### config.mk
export PLATFORM = ihp-sg13g2
export DESIGN_NAME = riscv_wb_arbiter
export DESIGN_NICKNAME = d
export VERILOG_FILES = /design/src/rtl/riscv_pkg.sv /design/src/rtl/riscv_wb_holdbuf.sv /design/src/rtl/riscv_wb_arbiter.sv
export SDC_FILE = /design/constraint.sdc
export NUM_CORES = 1
export LEC_CHECK = 0
export ABC_AREA = 1
export BUFFER_PORTS_ARGS = -buffer_cell sg13g2_buf_2
export CAP_MARGIN = 40
export CORE_UTILIZATION = 40
export CTS_CLUSTER_DIAMETER = 200
export DETAILED_ROUTE_END_ITERATION = 12
export PLACE_DENSITY = 0.71
export SLEW_MARGIN = 10
export SYNTH_ARGS = -nofsm -noshare
export SYNTH_HDL_FRONTEND = slang
export SYNTH_SLANG_ARGS = --single-unit
export TNS_END_PERCENT = 100
### constraint.sdc
create_clock -name clk -period 3 [get_ports clk]
set_input_delay 0.45 -clock clk [delete_from_list [all_inputs] [get_ports clk]]
set_output_delay 0.45 -clock clk [all_outputs]
set_load 0.005 [all_outputs]
### src/rtl/riscv_pkg.sv
// Shared definitions for the register-file writeback arbiter.
// Holds the FSM encoding and the writeback defaults.
package riscv_pkg;

   typedef enum logic [1:0] {
      IDLE  = 2'b00,
      HELD  = 2'b01,
      FORCE = 2'b10
   } wb_state_t;

   localparam int WB_STARVE_LIMIT = 4;
   localparam int REG_X0          = 0;

endpackage

### src/rtl/riscv_wb_holdbuf.sv
// One-entry holding register for a deferred mul/div result.
// Load takes priority over clear.
module riscv_wb_holdbuf #(
   parameter int DATA_WIDTH = 32,
   parameter int ADDR_WIDTH = 5
) (
   input  logic                  clk,
   input  logic                  rst,
   input  logic                  load,
   input  logic                  clear,
   input  logic [ADDR_WIDTH-1:0] load_rd,
   input  logic [DATA_WIDTH-1:0] load_data,
   output logic                  valid,
   output logic [ADDR_WIDTH-1:0] rd,
   output logic [DATA_WIDTH-1:0] data
);

   always_ff @(posedge clk) begin
      if (rst) begin
         valid <= 1'b0;
         rd    <= '0;
         data  <= '0;
      end else if (load) begin
         valid <= 1'b1;
         rd    <= load_rd;
         data  <= load_data;
      end else if (clear) begin
         valid <= 1'b0;
         rd    <= '0;
         data  <= '0;
      end
   end

endmodule

### src/rtl/riscv_wb_arbiter.sv
// Register-file write port arbiter: pipeline writeback first,
// mul/div results parked and force-drained after STARVE_LIMIT.
module riscv_wb_arbiter
   import riscv_pkg::*;
#(
   parameter int DATA_WIDTH   = 32,
   parameter int ADDR_WIDTH   = 5,
   parameter int STARVE_LIMIT = WB_STARVE_LIMIT
) (
   input  logic                  clk,
   input  logic                  rst,
   input  logic                  pipe_wb_valid,
   input  logic [ADDR_WIDTH-1:0] pipe_rd,
   input  logic [DATA_WIDTH-1:0] pipe_wb_data,
   output logic                  pipe_stall,
   input  logic                  md_valid,
   input  logic [ADDR_WIDTH-1:0] md_rd,
   input  logic [DATA_WIDTH-1:0] md_data,
   output logic                  md_ready,
   output logic                  rf_we,
   output logic [ADDR_WIDTH-1:0] rf_waddr,
   output logic [DATA_WIDTH-1:0] rf_wdata
);

   localparam logic [ADDR_WIDTH-1:0] X0 = ADDR_WIDTH'(REG_X0);
   localparam logic [3:0] CNT_MAX = 4'(STARVE_LIMIT - 1);

   wb_state_t             state, state_nx;
   logic [3:0]            wait_cnt, cnt_nx, cnt_inc;
   logic                  p, m;
   logic                  buf_load, buf_clr, buf_valid;
   logic [ADDR_WIDTH-1:0] buf_rd;
   logic [DATA_WIDTH-1:0] buf_data;
   logic                  win;
   logic [ADDR_WIDTH-1:0] win_rd;
   logic [DATA_WIDTH-1:0] win_data;

   // Writes to x0 are no-ops and never take the port.
   assign p = pipe_wb_valid & (pipe_rd != X0);
   assign m = md_valid & (md_rd != X0);

   assign md_ready   = (state == IDLE) & ~rst;
   assign pipe_stall = (state == FORCE) & ~rst;

   riscv_wb_holdbuf #(
      .DATA_WIDTH(DATA_WIDTH),
      .ADDR_WIDTH(ADDR_WIDTH)
   ) u_holdbuf (
      .clk      (clk),
      .rst      (rst),
      .load     (buf_load),
      .clear    (buf_clr),
      .load_rd  (md_rd),
      .load_data(md_data),
      .valid    (buf_valid),
      .rd       (buf_rd),
      .data     (buf_data)
   );

   always_comb begin
      state_nx = state;
      cnt_nx   = wait_cnt;
      cnt_inc  = wait_cnt + 4'd1;
      buf_load = 1'b0;
      buf_clr  = 1'b0;
      win      = 1'b0;
      win_rd   = '0;
      win_data = '0;
      unique case (state)
         IDLE: begin
            cnt_nx = '0;
            if (p) begin
               win      = 1'b1;
               win_rd   = pipe_rd;
               win_data = pipe_wb_data;
               if (m) begin
                  buf_load = 1'b1;
                  state_nx = HELD;
               end
            end else if (m) begin
               win      = 1'b1;
               win_rd   = md_rd;
               win_data = md_data;
            end
         end
         HELD: begin
            if (!p) begin
               win      = buf_valid;
               win_rd   = buf_rd;
               win_data = buf_data;
               buf_clr  = 1'b1;
               state_nx = IDLE;
            end else begin
               win      = 1'b1;
               win_rd   = pipe_rd;
               win_data = pipe_wb_data;
               // Younger pipeline write to same rd supersedes the buffer.
               if (pipe_rd == buf_rd) begin
                  buf_clr  = 1'b1;
                  state_nx = IDLE;
               end else begin
                  cnt_nx = cnt_inc;
                  if (cnt_inc >= CNT_MAX) state_nx = FORCE;
               end
            end
         end
         FORCE: begin
            win      = buf_valid;
            win_rd   = buf_rd;
            win_data = buf_data;
            buf_clr  = 1'b1;
            cnt_nx   = '0;
            state_nx = IDLE;
         end
         default: begin
            state_nx = IDLE;
            cnt_nx   = '0;
         end
      endcase
   end

   always_ff @(posedge clk) begin
      if (rst) begin
         state    <= IDLE;
         wait_cnt <= '0;
         rf_we    <= 1'b0;
         rf_waddr <= '0;
         rf_wdata <= '0;
      end else begin
         state    <= state_nx;
         wait_cnt <= cnt_nx;
         rf_we    <= win;
         rf_waddr <= win_rd;
         rf_wdata <= win_data;
      end
   end

endmodule

==> results_dict.tcl, run 1 <==
set metrics [dict create \
    worstSetupPathType "in -> reg" \
    drv_slew 0 \
    final.setup.tns_ns 0 \
    fanout_violations 1 \
    cts_resized 0 \
    diodes 0 \
    cts_max_level 4 \
    clockPowerShare_pct 29.0 \
    p_seq_share_pct 62.5 \
    start_util_pct 41.0 \
    nets 775 \
    total_power_mw 2.49 \
    syn2layout_area_growth_pct 29.9 \
    synth-seq-cells 82 \
    clock_latency_ns 0.34 \
    cts-root-buf "buf_4" \
    r2r-start "state[1]" \
    remaining_drc_errors 0 \
    cts_inserted_buffers 17 \
    die_h_um 170 \
    syn_avg_cell_area_um2 15.6 \
    slew_headroom_pct 85.5 \
    cts_buffer_depth 2 \
    die_width_um 170 \
    final_common_cell "buf_2" \
    track_usage_pct 7.97 \
    clkTransAtPathRegs_ns 0.04 \
    most-common-layout-cells "117 x buf_2, 97 x a21oi_1, 91 x nand2_1, 82 x dfrbpq_1, 82 x tiehi" \
    first_global_vias 3836 \
    final_layout_size_suffix_gt1_share_pct 19.7 \
    avgViaCountPerCell 5.22 \
    fmax_ghz 0.508 \
    io_buffer_count 117 \
    combPwrFrac_pct 8.5 \
    num_rows 35 \
    drt_pass1_iterations 6 \
    antenna_left 0 \
    critPathRequiredTime_ns 3.21 \
    ir_drop_v 0.00358 \
    worstPathArrival_ns 2.18 \
    route.vias.total 3703 \
    cts_tree "done" \
    placeableCoreArea_um2 17800 \
    setup_viol 0 \
    fillers 1057 \
    syn_area_um2 7310 \
    synth_ff_type "dfrbpq_1" \
    final.period_utilization_pct 65.6 \
    p_sw_share_pct 17.6 \
    grt_max_degree 17 \
    violations "max-fanout violations" \
    post-route-min-period_ns 1.97 \
    powerDensity_nw_per_um2 262 \
    utilization_pct 53.2 \
    min_path_cells 3 \
    hold_class "in -> reg" \
    yosysSeqAreaShare_pct 55.0 \
    fin_hold_ws_ns 0.300 \
    path_max_fanout 8 \
    drv_cap 0 \
    grt.overflow.total 0 \
    antenna_found_initial 0 \
    p_switching_uw 439 \
    status "complete, but fails checks" \
    die_area_um2 29000 \
    cts_sinks 82 \
    post_drt_wl_per_cell_um 23.7 \
    internal_power_mw 2.05 \
    reg2reg_depth 9 \
    crit_path_start "pipe_rd[4]" \
    leakage_nw 561 \
    holdCritStartpoint "md_data[22]" \
    drtIter0Drc 179 \
    synth_cells 468 \
    hold_violations 0 \
    grt_pass1_wl_mm 26.0 \
    ys_types 22 \
    rsz0062_at_grt "false" \
    ios 118 \
    routed_wl_mm 16.8 \
    holdBufCountCts 0 \
    nWellTaps 0 \
    gp_congestion 0.488 \
    synth_warnings 1 \
    fin_worst_skew_ns 0.00757 \
    worstSetupEndpointType "flip-flop" \
    worstMarginPinSlew_ns 0.364 \
    cts_setup_buffers 0 \
    crit_path_start_kind "input port" \
    hpwl_mm 13.6 \
]
## final timing paths
path                              to  slack [ns]
setup / recovery        rf_wdata[29]        1.03
setup reg to reg        rf_wdata[29]        1.29
hold reg to reg   u_holdbuf.data[11]        0.30
hold / removal    u_holdbuf.data[22]        0.30
## final cells by class
class	count	area [um2]	area share, %
timing repair buffer	160	1370	14.5
multi-input combinational	341	2960	31.2
clock buffer	17	392	4.13
inverter	13	76.2	0.803
clock inverter	14	76.2	0.803
tie	82	595	6.27
sequential	82	4020	42.3
## worst max-delay path, cell delays in order
cell and delay, ns:
buf_2 0.08, nor2_1 0.04, nand3b_1 0.04, nand2_1 0.17, nor2_1 0.35, inv_2 0.11
nand2_1 0.17, inv_2 0.08, buf_1 0.16, buf_1 0.16, buf_1 0.18, a21oi_1 0.11
a21oi_1 0.06
## stage by stage
step	cells	instance area, um2	setup slack (ns)
after detailed placement	678	9020	0.677
after CTS	709	9490	1.02
after floorplan	549	7900	1.64
after global routing	709	9490	0.817
final	709	9490	1.03
after global placement	678	9020	0.831
## synthesized netlist by cell type (2+ instances only)
| master | instances | area (um2) |
|---|---|---|
| o21ai_1 | 2 | 18.1 |
| inv_1 | 10 | 54.4 |
| xnor2_1 | 4 | 58.1 |
| a21o_1 | 4 | 50.8 |
| nand3_1 | 56 | 508 |
| nor2b_1 | 56 | 508 |
| buf_2 | 11 | 99.8 |
| inv_2 | 3 | 21.8 |
| dfrbpq_1 | 82 | 4020 |
| xor2_1 | 3 | 43.5 |
| nand2_1 | 91 | 660 |
| buf_1 | 20 | 145 |
| nor2_1 | 18 | 131 |
| nor3_1 | 4 | 36.3 |
| a21oi_1 | 97 | 880 |
## state kept, by name (all words and copies together), names as in the netlist
| register | count |
|---|---|
| rf_waddr | 5 |
| u_holdbuf.rd | 5 |
| u_holdbuf.data | 32 |
| rf_wdata | 32 |
| u_holdbuf.valid | 1 |
| wait_cnt | 4 |
| state | 2 |
| rf_we | 1 |
## power groups by stage
stage	clock, mW	sequential, mW	combinational (mW)
after floorplan	0	1.57	0.110
after global placement	0	1.57	0.207
after detailed placement	0	1.57	0.211
after CTS	0.733	1.56	0.212
after global routing	0.781	1.56	0.237
final	0.723	1.56	0.211
## per-layer routing
layer / vias up / wire length (um) / GRT usage (%) / part of all wire [%]
Metal5: - / 0 / 0 / 0
Metal4: 0 / 480 / 0.110 / 2.9
Metal3: 92 / 7090 / 11.9 / 42
Metal2: 1609 / 9240 / 20.8 / 55
Metal1: 2002 / - / - / -
## cells by family (layout without fill, tap and decap cells)
| kind of cell | after synthesis | after routing | share of synthesized area [%] |
|---|---|---|---|
| and+or+nand+nor | 231 | 231 | 26.2 |
| AOI/OAI and AO/OA | 103 | 103 | 13.0 |
| DFF | 82 | 82 | 55.0 |
| buffers and inverters | 44 | 204 | 4.39 |
| xor gates and xnor gates | 7 | 7 | 1.39 |
| other | 1 | 82 | 0.0993 |
Note: power is estimated with default switching activity, not from simulation.
==> inputs of run 2 (changes only) <==
==> constraint.sdc (replaced) <==
create_clock -name clk -period 2 [get_ports clk]
set_input_delay 0.3 -clock clk [delete_from_list [all_inputs] [get_ports clk]]
set_output_delay 0.3 -clock clk [all_outputs]
set_load 0.005 [all_outputs]
==> results_dict.tcl, run 2 (synthesis results as in run 1) <==
set metrics [dict create \
    remaining_drc_errors 0 \
    combPwrFrac_pct 8.6 \
    hpwl_mm 13.7 \
    path_max_fanout 8 \
    cts_setup_buffers 0 \
    cts_resized 0 \
    num_rows 35 \
    route.vias.total 3789 \
    hold_violations 0 \
    metal4_length_um 673 \
    fanout_violations 1 \
    drv_slew 0 \
    p_seq_share_pct 62.4 \
    worstSetupPathType "reg -> reg" \
    diodes 0 \
    die_width_um 170 \
    slowest_stage "nor3_2" \
    hold_class "in -> reg" \
    grt_max_degree 17 \
    ios 118 \
    slew_headroom_pct 87.4 \
    clockPowerShare_pct 29.0 \
    clock_latency_ns 0.33 \
    io_buffer_count 117 \
    top_regs "rf_wdata x32, u_holdbuf.data x32" \
    post_drt_wl_per_cell_um 24.1 \
    crit_path_start_kind "flip-flop" \
    rsz0062_at_grt "false" \
    drt_pass1_iterations 4 \
    die_h_um 170 \
    post-place-ws_ns 0.269 \
    fin_worst_skew_ns 0.00463 \
    drtIter0Drc 175 \
    routed_wl_mm 17.2 \
    die_area_um2 29000 \
    crit_family "simple AND/OR/NAND/NOR gates" \
    p_switching_uw 663 \
    syn2layout_area_growth_pct 30.2 \
    path_buf_inv 3 \
    placed_area_um2 9050 \
    clkTransAtPathRegs_ns 0.04 \
    worstPathArrival_ns 1.78 \
    final.setup.tns_ns 0 \
    nets 778 \
    cts_tree "done" \
    post-route-min-period_ns 1.59 \
    timing.critical_path.cells "nor2_2, inv_1, nor3_2, nand2_2, inv_2, buf_1, nand2_1, a21oi_1" \
    routedLengthmetal2_mm 9.21 \
    worstSetupEndpointType "flip-flop" \
    cts-root-buf "buf_4" \
    powerDensity_nw_per_um2 393 \
    cts_max_level 4 \
    status "complete, but fails checks" \
    antenna_found_initial 0 \
    internal_power_mw 3.08 \
    track_usage_pct 8.15 \
    p_sw_share_pct 17.7 \
    first_global_vias 3926 \
    gp_congestion 0.487 \
    final_cells 712 \
    setup_ws_ns 0.415 \
    drv_cap 0 \
    placeableCoreArea_um2 17800 \
    final_area_um2 9510 \
    fin_hold_ws_ns 0.146 \
    final.period_utilization_pct 79.3 \
    most-common-layout-cells "117 x buf_2, 97 x a21oi_1, 91 x nand2_1, 82 x dfrbpq_1, 82 x tiehi" \
    metal3_length_mm 7.30 \
    fmax_ghz 0.631 \
    grt.overflow.total 0 \
    worstMarginPinSlew_ns 0.317 \
    holdBufCountCts 0 \
    cts_inserted_buffers 17 \
    leakage_nw 561 \
    grt_pass1_wl_mm 26.2 \
    antenna_left 0 \
    nWellTaps 0 \
    violations "max-fanout violations" \
    critPathMaxStageDelay_ns 0.28 \
    ir_drop_v 0.00610 \
    place_inst 681 \
    avgViaCountPerCell 5.32 \
    final_common_cell "buf_2" \
    setup_viol 0 \
    start_util_pct 41.0 \
    final_layout_size_suffix_gt1_share_pct 19.7 \
    cts_buffer_depth 2 \
    critPathRequiredTime_ns 2.20 \
    cts_sinks 82 \
]
==> run 2: cell types whose count changed in the layout (fill, tap and decap cells not counted), sizes merged <==
cell / before / now
buf: 177 / 180
==> run 2: routing by layer <==
metal / up-vias / track usage [%] / part of all wire (%)
Metal5: - / 0 / 0
Metal4: 0 / 0.330 / 3.9
Metal2: 1673 / 20.4 / 54
Metal3: 106 / 12.7 / 42
Metal1: 2010 / - / -
==> run 2: worst paths after layout <==
check / slack [ns] / end / cells after the start / start
worst min register to register: 0.31 / u_holdbuf.data[4] / 2 / u_holdbuf.data[4]
worst min-delay path: 0.15 / rf_wdata[4] / 3 / pipe_wb_data[4]
worst max register to register: 0.41 / u_holdbuf.data[6] / 8 / state[0]
worst max-delay path: 0.41 / u_holdbuf.data[6] / 8 / state[0]
==> run 2: final cells by class <==
type                    count  area, um2
clock buffers              17        392
repair buffers            163       1400
tie cells                  82        595
inverters                  13       76.2
flip-flops and latches     82       4020
clock inverters            14       76.2
multi-input cells         341       2960
fillers                  1039       8330
==> run 2: worst min-delay path: cells and delay by family <==
family	cells	cell delay (ns)
buffers and inverters	1	0.06
AOI/OAI and AO/OA	1	0.05
and+or+nand+nor	1	0.03
==> run 2: through the flow <==
stage	util, %	total power, mW
6_report	53.3	3.74
5_1_grt	53.3	3.88
3_5_place_dp	50.7	2.68
2_1_floorplan	-	2.52
3_3_place_gp	50.7	2.67
4_1_cts	53.3	3.76
==> run 2: power groups by stage <==
stage	Combinational (mW)	Clock, mW	Sequential (mW)
after floorplan	0.166	0	2.35
after global placement	0.312	0	2.36
after detailed placement	0.318	0	2.36
after CTS	0.320	1.11	2.34
after global routing	0.359	1.18	2.34
final	0.320	1.08	2.34
==> inputs of run 3 (changes only) <==
==> constraint.sdc (replaced) <==
create_clock -name clk -period 1.57 [get_ports clk]
set_input_delay 0.2355 -clock clk [delete_from_list [all_inputs] [get_ports clk]]
set_output_delay 0.2355 -clock clk [all_outputs]
set_load 0.005 [all_outputs]
==> results_dict.tcl, run 3 (synthesis results as in run 1) <==
set metrics [dict create \
    post-route-min-period_ns 1.33 \
    ir_drop_v 0.00452 \
    worstMarginPinSlew_ns 0.211 \
    cts_buffer_depth 2 \
    route.vias.total 3758 \
    start_util_pct 41.0 \
    worstSetupPathType "in -> reg" \
    hold_violations 0 \
    whs_endpoint "rf_wdata[30]" \
    cts_inserted_buffers 17 \
    final.period_utilization_pct 84.9 \
    violations "max-fanout violations" \
    combPwrFrac_pct 8.8 \
    die_h_um 170 \
    rsz0062_at_grt "false" \
    track_usage_pct 8.08 \
    ios 118 \
    status "complete, but fails checks" \
    metal4_length_um 493 \
    antenna_left 0 \
    crit_path_start_kind "input port" \
    place_inst 686 \
    ff2ff_setup_slack_ns 0.24 \
    r2r-start "state[0]" \
    p_sw_share_pct 17.3 \
    slew_headroom_pct 91.6 \
    holdCritStartpoint "pipe_wb_data[30]" \
    cts_setup_buffers 0 \
    use_metal4_pct 0 \
    internal_power_mw 3.93 \
    num_rows 35 \
    drtIter0Drc 193 \
    reg2reg_depth 9 \
    cts_max_level 4 \
    remaining_drc_errors 0 \
    holdBufCountCts 0 \
    globalRoutemetal3Util_pct 12.1 \
    drv_cap 0 \
    clockPowerShare_pct 28.6 \
    regArea_um2 4020 \
    cts_resized 0 \
    grt-busiest-layer "Metal2" \
    clock_latency_ns 0.33 \
    fillers 1054 \
    grt_max_degree 17 \
    antenna_found_initial 0 \
    leakage_nw 554 \
    top_regs "rf_wdata x32, u_holdbuf.data x32" \
    first_global_vias 3934 \
    grtUsagemetal2_pct 21.2 \
    die_width_um 170 \
    nets 783 \
    cts_sinks 82 \
    nWellTaps 0 \
    most-common-layout-cells "127 x buf_2, 97 x a21oi_1, 91 x nand2_1, 82 x dfrbpq_1, 82 x tiehi" \
    syn2layout_area_growth_pct 31.5 \
    path_max_fanout 8 \
    worstSetupEndpointType "flip-flop" \
    worstPathArrival_ns 1.53 \
    multi_input_area_um2 2960 \
    placeableCoreArea_um2 17800 \
    diodes 0 \
    hold_class "in -> reg" \
    fin_hold_ws_ns 0.0890 \
    routedLengthmetal2_mm 9.44 \
    fin_worst_skew_ns 0.00383 \
    final_layout_size_suffix_gt1_share_pct 21.3 \
    drv_slew 0 \
    routed_wl_mm 17.0 \
    metal3_length_mm 7.03 \
    setup_viol 0 \
    utilization_pct 53.8 \
    grt.overflow.total 0 \
    drt_pass1_iterations 4 \
    grt_pass1_wl_mm 26.3 \
    p_switching_uw 824 \
    die_area_um2 29000 \
    p_seq_share_pct 62.6 \
    cts-root-buf "buf_4" \
    post_drt_wl_per_cell_um 23.7 \
    min_path_cells 3 \
    critPathRequiredTime_ns 1.77 \
    fmax_ghz 0.751 \
    powerDensity_nw_per_um2 495 \
    final_cells 717 \
    final.setup.tns_ns 0 \
    r2r_end "u_holdbuf.data[7]" \
    gp_congestion 0.488 \
    cts_tree "done" \
    hpwl_mm 13.7 \
    clkTransAtPathRegs_ns 0.04 \
    total_power_mw 4.75 \
    final_common_cell "buf_2" \
    io_buffer_count 117 \
    fanout_violations 1 \
    avgViaCountPerCell 5.24 \
]
[run 3: changes by cell type in the layout (fill, tap and decap cells not counted), sizes merged]
cell  previous run  this run
buf            180       185
[run 3: final cells by class]
type                            count  share of cell area, %
Tie cell                           82                   6.19
Timing Repair Buffer              168                   15.5
Clock inverter                     14                  0.793
Inverter                           13                  0.793
Sequential cell                    82                   41.8
Clock buffer                       17                   4.08
Multi-Input combinational cell    341                   30.8
[run 3: per-stage QoR]
stage / area (um2) / worst slack (ns)
2_1_floorplan: 7900 / 0.427
3_3_place_gp: 9140 / 0.141
3_5_place_dp: 9140 / 0.0111
4_1_cts: 9610 / 0.236
5_1_grt: 9610 / 0.109
6_report: 9610 / 0.238
[run 3: worst max-delay path: stages]
cell      delay (ns)
buf_2           0.08
nor2_1          0.10
nand3b_1        0.15
nand2_1         0.15
nor2_1          0.11
inv_2           0.07
nand2_1         0.08
inv_2           0.11
buf_2           0.14
buf_2           0.15
nand2_1         0.07
a21oi_1         0.09
[run 3: power groups by stage]
stage / sequential (mW) / combinational, mW / clock, mW
detailed placement: 3.00 / 0.415 / 0
CTS: 2.97 / 0.417 / 1.39
finish: 2.98 / 0.417 / 1.36
global route: 2.98 / 0.469 / 1.48
global placement: 3.00 / 0.407 / 0
floorplan: 3.00 / 0.211 / 0
[run 3: worst max path at each step]
| stage | slack [ns] | endpoint | depth (start not counted) | start |
|---|---|---|---|---|
| 2_1_floorplan | 0.43 | u_holdbuf.rd[1] | 9 | md_rd[3] |
| 4_1_cts | 0.24 | u_holdbuf.data[7] | 9 | state[1] |
| 3_3_place_gp | 0.14 | rf_wdata[26] | 12 | pipe_rd[4] |
| 5_1_grt | 0.11 | u_holdbuf.data[7] | 9 | state[1] |
| 6_report | 0.24 | rf_wdata[25] | 12 | pipe_rd[4] |
| 3_5_place_dp | 0.01 | rf_wdata[25] | 12 | pipe_rd[4] |
[run 3: routing by layer]
metal / up-vias / part of all wire, %
Metal1: 2018 / -
Metal2: 1662 / 56
Metal3: 78 / 41
Metal4: 0 / 2.9
Metal5: - / 0
